`src/rtl/div_pkg.sv`:
```
// Shared types and constants for the shift-subtract divider.
// DIV_SIGNED_EN selects the two's-complement build, which adds the FIXUP state.
package div_pkg;

  typedef enum logic [1:0] {
    IDLE  = 2'd0,
    CALC  = 2'd1,
    FIXUP = 2'd2,
    DONE  = 2'd3
  } div_state_t;

  localparam int DIV_WIDTH = 8;

  // One extra bit so the counter can reach WIDTH without wrapping.
  function automatic int cnt_width(input int w);
    return $clog2(w) + 1;
  endfunction

endpackage

```
`src/rtl/div_control.sv`:
```
// Divider sequencer: state register, iteration counter and datapath strobes.
// DIV_SIGNED_EN inserts FIXUP between the last iteration and DONE.
//
// state | meaning
// IDLE  | waiting for Start; load operands when it is seen
// CALC  | one shift-subtract iteration per clock
// FIXUP | apply result signs (signed build only)
// DONE  | results held until Start is released
module div_control
  import div_pkg::*;
#(
  parameter int WIDTH = DIV_WIDTH
) (
  input  logic clk,
  input  logic rst_n,
  input  logic start,
  output logic load,
  output logic step,
`ifdef DIV_SIGNED_EN
  output logic fixup,
`endif
  output logic finish,
  output logic busy,
  output logic done
);

  localparam int CW = cnt_width(WIDTH);
  localparam logic [CW-1:0] LAST = CW'(WIDTH - 1);

  div_state_t    state;
  logic [CW-1:0] cnt;

  always_ff @(posedge clk or negedge rst_n) begin
    if (!rst_n) begin
      state <= IDLE;
      cnt   <= '0;
      busy  <= 1'b0;
      done  <= 1'b0;
    end else begin
      case (state)
        IDLE: begin
          if (start) begin
            state <= CALC;
            cnt   <= '0;
            busy  <= 1'b1;
          end
        end
        CALC: begin
          cnt <= cnt + 1'b1;
          if (cnt == LAST) begin
`ifdef DIV_SIGNED_EN
            state <= FIXUP;
`else
            state <= DONE;
            busy  <= 1'b0;
            done  <= 1'b1;
`endif
          end
        end
        FIXUP: begin
          state <= DONE;
          busy  <= 1'b0;
          done  <= 1'b1;
        end
        DONE: begin
          if (!start) begin
            state <= IDLE;
            done  <= 1'b0;
          end
        end
        default: begin
          state <= IDLE;
          busy  <= 1'b0;
          done  <= 1'b0;
        end
      endcase
    end
  end

  assign load = (state == IDLE) && start;
  assign step = (state == CALC);
`ifdef DIV_SIGNED_EN
  assign fixup  = (state == FIXUP);
  assign finish = (state == FIXUP);
`else
  assign finish = (state == CALC) && (cnt == LAST);
`endif

endmodule

```
`src/rtl/shift_sub_divider.sv`:
```
// Sequential restoring divider: one shift-subtract iteration per clock.
// Define DIV_SIGNED_EN for two's-complement operands (one extra FIXUP cycle).
module shift_sub_divider
  import div_pkg::*;
#(
  parameter int WIDTH = DIV_WIDTH
) (
  input  logic             Clk,
  input  logic             Reset,
  input  logic             Start,
  input  logic [WIDTH-1:0] Dividend,
  input  logic [WIDTH-1:0] Divisor,
  output logic [WIDTH-1:0] Quotient,
  output logic [WIDTH-1:0] Remainder,
  output logic             Busy,
  output logic             Done,
  output logic             DivByZero
);

  logic load, step, finish;
  logic [WIDTH-1:0] q_w, r_w, d_w;
  logic             dz_w;
  logic [WIDTH:0]   r_sh;
  logic [WIDTH+1:0] trial;
  logic [WIDTH-1:0] q_next, r_next;

  div_control #(.WIDTH(WIDTH)) u_ctrl (
    .clk    (Clk),
    .rst_n  (Reset),
    .start  (Start),
    .load   (load),
    .step   (step),
`ifdef DIV_SIGNED_EN
    .fixup  (),
`endif
    .finish (finish),
    .busy   (Busy),
    .done   (Done)
  );

  // Shifted remainder keeps its carry-out bit so divisors above 2^(WIDTH-1)
  // still divide correctly; the borrow lands in the extra top bit.
  assign r_sh   = {r_w, q_w[WIDTH-1]};
  assign trial  = {1'b0, r_sh} - {2'b00, d_w};
  assign q_next = {q_w[WIDTH-2:0], ~trial[WIDTH+1]};
  assign r_next = trial[WIDTH+1] ? r_sh[WIDTH-1:0] : trial[WIDTH-1:0];

`ifdef DIV_SIGNED_EN
  logic sign_a, sign_b;

  always_ff @(posedge Clk or negedge Reset) begin
    if (!Reset) begin
      q_w <= '0; r_w <= '0; d_w <= '0; dz_w <= 1'b0;
      sign_a <= 1'b0; sign_b <= 1'b0;
      Quotient <= '0; Remainder <= '0; DivByZero <= 1'b0;
    end else begin
      if (load) begin
        q_w    <= Dividend[WIDTH-1] ? -Dividend : Dividend;
        d_w    <= Divisor[WIDTH-1]  ? -Divisor  : Divisor;
        r_w    <= '0;
        dz_w   <= (Divisor == '0);
        sign_a <= Dividend[WIDTH-1];
        sign_b <= Divisor[WIDTH-1];
      end
      if (step) begin
        q_w <= q_next;
        r_w <= r_next;
      end
      if (finish) begin
        Quotient  <= dz_w ? '1 : ((sign_a ^ sign_b) ? -q_w : q_w);
        Remainder <= sign_a ? -r_w : r_w;
        DivByZero <= dz_w;
      end
    end
  end
`else
  always_ff @(posedge Clk or negedge Reset) begin
    if (!Reset) begin
      q_w <= '0; r_w <= '0; d_w <= '0; dz_w <= 1'b0;
      Quotient <= '0; Remainder <= '0; DivByZero <= 1'b0;
    end else begin
      if (load) begin
        q_w  <= Dividend;
        d_w  <= Divisor;
        r_w  <= '0;
        dz_w <= (Divisor == '0);
      end
      if (step) begin
        q_w <= q_next;
        r_w <= r_next;
      end
      // The final iteration and the result load happen on the same edge.
      if (finish) begin
        Quotient  <= q_next;
        Remainder <= r_next;
        DivByZero <= dz_w;
      end
    end
  end
`endif

endmodule
```
`config.mk`:
```
export PLATFORM = ihp-sg13g2
export DESIGN_NAME = shift_sub_divider
export DESIGN_NICKNAME = d
export VERILOG_FILES = /design/src/rtl/div_pkg.sv /design/src/rtl/div_control.sv /design/src/rtl/shift_sub_divider.sv
export SDC_FILE = /design/constraint.sdc
export NUM_CORES = 1
export LEC_CHECK = 0
export BUFFER_PORTS_ARGS = -buffer_cell sg13g2_buf_1
export CAP_MARGIN = 25
export CORE_MARGIN = 25
export CORE_UTILIZATION = 25
export CTS_CLUSTER_DIAMETER = 30
export CTS_CLUSTER_SIZE = 6
export DETAILED_ROUTE_END_ITERATION = 10
export PLACE_DENSITY_LB_ADDON = 0.1
export SLEW_MARGIN = 20
export SYNTH_ARGS = -nofsm -noshare
export SYNTH_HDL_FRONTEND = slang
export SYNTH_SLANG_ARGS = --single-unit
export TNS_END_PERCENT = 10
```
`constraint.sdc`:
```
create_clock -name Clk -period 2 [get_ports Clk]
set_clock_uncertainty 0.15 [all_clocks]
set_input_delay 0.4 -clock Clk [delete_from_list [all_inputs] [get_ports Clk]]
set_output_delay 0.4 -clock Clk [all_outputs]
set_load 0.01 [all_outputs]
```
# Word level (Yosys, flattened, before mapping)
# Cells that the tools add are included.
# word_totals
ff_bits,50
input_bits,19
out_inout_bits,19
wordCells,50
# classes
n_addsub,2
eq_ne,7
muxes,17
bitwise_logic,1
reduce_logical,12
# op_table
op,count
$mux W8,5
$sub A9 B8 Y10,1
$reduce_and A3 Y1,3
$logic_not A8 Y1,1
$pmux W2 S4,1
$pmux W4 S2,1
$mux W2,3
$pmux W1 S3,2
$reduce_bool A3 Y1,2
$add A4 B1 Y4 const B,1
$eq A2 B2 Y1 const B,2
$eq A4 B3 Y1 const B,1
$mux W1,4
$mux W4,1
$ne A2 B2 Y1 const B,2
$reduce_bool A2 Y1,2
$eq A2 B1 Y1 const B,1
$logic_and A1 B1 Y1,2
$logic_not A2 Y1,1
$ne A2 B1 Y1 const B,1
$reduce_and A2 Y1,1
$not A1 Y1,1

# Longest topological paths before layout
# logic_depth
word_depth,4
ltp_mapped,8
mapped_depth_nobuf,8

# Cells and area by module
# A second synthesis with hierarchy kept.
# hier_totals
hier_cells,265
area_unflattened_um2,4681.0
# modules_own_cells
mod,instances,cells_per_inst,area_each_um2,seq_area_each_um2
shift_sub_divider,1,223,3969.8,2057.5
div_control,1,42,711.2,391.9

# Worst setup path after synthesis
# Ideal clock, no wire load.
# synth_timing
kind,reg2reg
from,reg q_w[7]
to,reg Remainder[6]
setup_ns,0.122
arrival_ns,1.304
required_ns,1.728
path_slack_ns,0.424
stages_incl_launch_ff,9
n_path_buf,0
synth_period_minus_slack_ns,1.576
cell_sequence,dfrbpq_1 nand2b_2 a21o_2 a221oi_1 a21o_2 a21oi_1 mux2_1 nand4_1 mux2_1
# synth_between
elab_chain_len,2
# synth_lines
element,line_no,text
from (decl),shift_sub_divider.sv:21,"logic [WIDTH-1:0] q_w, r_w, d_w;"
from (signal assigned),shift_sub_divider.sv:83,q_w <= Dividend;
from (signal assigned),shift_sub_divider.sv:89,q_w <= q_next;
$sub A9 B8 Y10,shift_sub_divider.sv:44,"assign trial = {1'b0, r_sh} - {2'b00, d_w};"
$mux W8,shift_sub_divider.sv:46,assign r_next = trial[WIDTH+1] ? r_sh[WIDTH-1:0] : trial[WIDTH-1:0];
to (signal assigned),shift_sub_divider.sv:95,Remainder <= r_next;
to (decl),shift_sub_divider.sv:14,"output logic [WIDTH-1:0] Remainder,"
# No other way between the ends.
# A chain may end at the register's enable or synchronous reset.

# Worst setup path after layout
# Same ends and word-level chain as after synthesis.

==> reports/results.ini <==
[run_status]
outcome = finished, final reports clean

[yosys]
synth_nets = 304
synth_compound_area_share_pct = 16.76
combined_area_of_all_synthesized_cells_sq_um = 4752
synth-warning-count = 1
avgSynthCellArea_sq_um = 16.67
synth.mux.area_fraction_pct = 5.346
syn_inst = 285
dominantRegCellSynth = sg13g2_dfrbpq_1
ys_seq_elements = 50
sequential_cell_area_fraction_in_the_yosys_report_pct = 51.55
netlist_cell_types = 29
synth_comb_area_leader = simple AND/OR/NAND/NOR gates
synthXorXnorAreaFrac_pct = 3.666
fraction_of_the_mapped_netlist_area_in_simple_logic_gates_pct = 19.70

[timing]
period_share_pct = 92.79
clock.fmax_mhz = 538.9
fin_max_slew_vios = 0
setup-violations-final = 0
layout_setup_ws_ps = 144.2
hold_viol = 0
final.setup.tns_ps = 0
final.min_clock_period_ps = 1856
maxSlewHeadroom_pct = 86.09
number_of_max_fanout_violations_in_the_final_report = 0
rsz0062_at_grt = no
tightest_slew_ps = 348.8

[floorplanning]
core_region_area_sq_um = 18680
die_height_microns = 187.9
nWellTaps = 0
io_pins = 38
die-width_microns = 187.9
placement_rows = 36
die_area_sq_um = 35300
initial_core_utilization_pct = 25.44

[place]
portBuffers = 37
place_ws_ps = 179.9
place_congestion = 0.4537
dp_hpwl_microns = 8196

[worst_setup_path]
path_delay_family = compound AO/OA/AOI/OAI gates
cp.required_ps = 1980
timing.critical_path.cells = nand2b_2, a21o_2, a221oi_1, a21o_2, a21oi_1, mux2_1, nand4_1, mux2_1
critical_path_arrival_ps = 1840
timing.critical_path.slowest_cell_delay_ps = 310
crit_path_max_delay_cell_type = sg13g2_a221oi_1
timing.critical_path.from_type = flip-flop
worst_setup_path_end_kind = flip-flop
worstSetupPathType = reg2reg
worst-path-max-fanout = 5
critical_path.n_buffers_inverters = 0

[clock_network]
clkSlewWorstSetupHoldPaths_ps = 50
cts.hold.buffers_added = 0
post_cts.repair.setup_buffers = 0
root_buffer = sg13g2_buf_4
numClockSinks = 50
clkLatencyLatePin_ps = 250
cts.repair.resized = 0
cts_inserted_buffers = 9
cts_tree = built
clockBufferDepth = 2
cts_htree_levels = 3

[route]
drtPass1Iterations = 4
routedLengthmetal2_microns = 5867
first_iter_violations = 102
drtAntennaViolNets = 0
dr_wl_metal4_microns = 343
metal3_length_microns = 4297
routed_via_density = 6.326
routed_wirelength_microns = 10510
detailroute.via_count = 2233
routed_wire_length_per_instance_microns = 29.77
drc_violations_left = 0

[cells_and_area]
multi_input_combinational_cell_area_sq_um = 2161
layout.nets = 368
areaGrowthSynthToFinish_pct = 12.03
n_fill_cell = 1286
antenna-diode-count = 0
layout-drive-gt1-share_pct = 5.666
register_area_sq_um = 2449

[flow_run]
drv.max_cap_violation_count = 0

[worst_hold_path]
hold_path.class = reg2reg

[grt]
grt_util_all_layers_pct = 4.140
grt_pass1_wl_microns = 16300
first_global_vias = 2328
overflow = 0
grt_antenna_before_repair = 0
largest_net_degree_at_the_start_of_global_routing = 9

[power]
leakage_nw = 852.2
peak_supply_drop_mv = 6.306
ratio_of_total_power_to_cell_area_nw_per_um2 = 877.2

## sequential cells by signal (all words and copies together) (netlist names)
| name | flops |
|---|---|
| d_w | 8 |
| u_ctrl.cnt | 4 |
| r_w | 8 |
| u_ctrl.busy | 1 |
| u_ctrl.done | 1 |
| q_w | 8 |
| Quotient | 8 |
| DivByZero | 1 |
| Remainder | 8 |
| u_ctrl.state | 2 |
| dz_w | 1 |
## placed cells by master, fill, tap and decap left out, types with 2 or more instances in the layout
cell and instances:
sg13g2_xor2_1 3, sg13g2_nor4_1 4, sg13g2_or2_1 2, sg13g2_nor3_1 6, sg13g2_nand3b_1 4, sg13g2_a21o_2 2, sg13g2_o21ai_1 38, sg13g2_a221oi_1 6
sg13g2_nand3_1 13, sg13g2_nand2b_1 8, sg13g2_dfrbpq_1 50, sg13g2_buf_1 58, sg13g2_xnor2_1 9, sg13g2_buf_4 9, sg13g2_and2_1 9, sg13g2_a21o_1 6
sg13g2_buf_2 5, sg13g2_mux2_1 14, sg13g2_nor2_1 21, sg13g2_a21oi_1 25, sg13g2_nand2_1 24, sg13g2_nand4_1 2, sg13g2_a22oi_1 3, sg13g2_nor2b_1 9
sg13g2_inv_1 17
## power breakdown
group | internal, mW | total, mW | switching (mW)
sequential | 2.07 | 2.35 | 0.276
clock | 0.175 | 0.423 | 0.247
combinational | 0.851 | 1.90 | 1.05
total | 3.10 | 4.67 | 1.57
## layout make-up
type | count | share of cell area [%]
flip-flops and latches | 50 | 46.01
inverters | 11 | 1.125
clock buffers | 9 | 2.454
clock inverters | 6 | 0.6135
multi-input cells | 213 | 40.59
repair buffers | 64 | 9.202
## logic make-up after synthesis
family / Yosys count
multiplexers: 14
buffers and inverters: 22
flip-flops: 50
AND/OR/NAND/NOR: 107
AO/OA/AOI/OAI: 80
XOR/XNOR: 12
## final timing paths
kind	startpoint	to	slack (ps)	cells past startpoint
min in group asynchronous	Reset	Remainder[5]$_DFFE_PN0P_	310	1
worst max register to register	q_w[7]$_DFFE_PN0P_	Remainder[6]$_DFFE_PN0P_	140	8
worst min register to register	u_ctrl.cnt[2]$_DFFE_PN0P_	u_ctrl.cnt[2]$_DFFE_PN0P_	150	1
worst min-delay path	u_ctrl.cnt[2]$_DFFE_PN0P_	u_ctrl.cnt[2]$_DFFE_PN0P_	150	1
worst max-delay path	q_w[7]$_DFFE_PN0P_	Remainder[6]$_DFFE_PN0P_	140	8
max in group asynchronous	Reset	u_ctrl.cnt[3]$_DFFE_PN0P_	1010	3
## Yosys cell counts (2+ instances only)
library cell	number	share of area (%)
sg13g2_dfrbpq_1	50	52
sg13g2_o21ai_1	38	7.3
sg13g2_a21oi_1	25	4.8
sg13g2_nand2_1	24	3.7
sg13g2_nor2_1	21	3.2
sg13g2_mux2_1	14	5.3
sg13g2_nand3_1	13	2.5
sg13g2_inv_1	11	1.3
sg13g2_buf_1	10	1.5
sg13g2_and2_1	9	1.7
sg13g2_nor2b_1	9	1.7
sg13g2_xnor2_1	9	2.7
sg13g2_nand2b_1	8	1.5
sg13g2_a21o_1	6	1.6
sg13g2_a221oi_1	6	1.8
sg13g2_nor3_1	6	1.1
sg13g2_nand3b_1	4	1.1
sg13g2_nor4_1	4	0.92
sg13g2_a22oi_1	3	0.68
sg13g2_xor2_1	3	0.92
sg13g2_a21o_2	2	0.61
sg13g2_nand4_1	2	0.46
sg13g2_or2_1	2	0.38
## layer usage
metal / GRT usage [%] / vias to the layer above / part of all wire [%]
Metal5: 0 / - / 0
Metal4: 0.2230 / 0 / 3.3
Metal3: 5.871 / 43 / 41
Metal2: 11.08 / 1025 / 56
Metal1: - / 1165 / -
## metrics by stage
stage	instances	total power [mW]	utilization (%)	hold slack, ps	instance area, sq um
global route	353	5.039	28.50	172.7	5323
global placement	338	4.339	27.62	138.2	5160
floorplan	285	3.670	-	122.1	4752
finish	353	4.669	28.50	149.9	5323
detailed placement	338	4.295	27.62	138.7	5160
CTS	353	4.728	28.50	153.2	5323
Note: power is estimated with default switching activity, not from simulation.
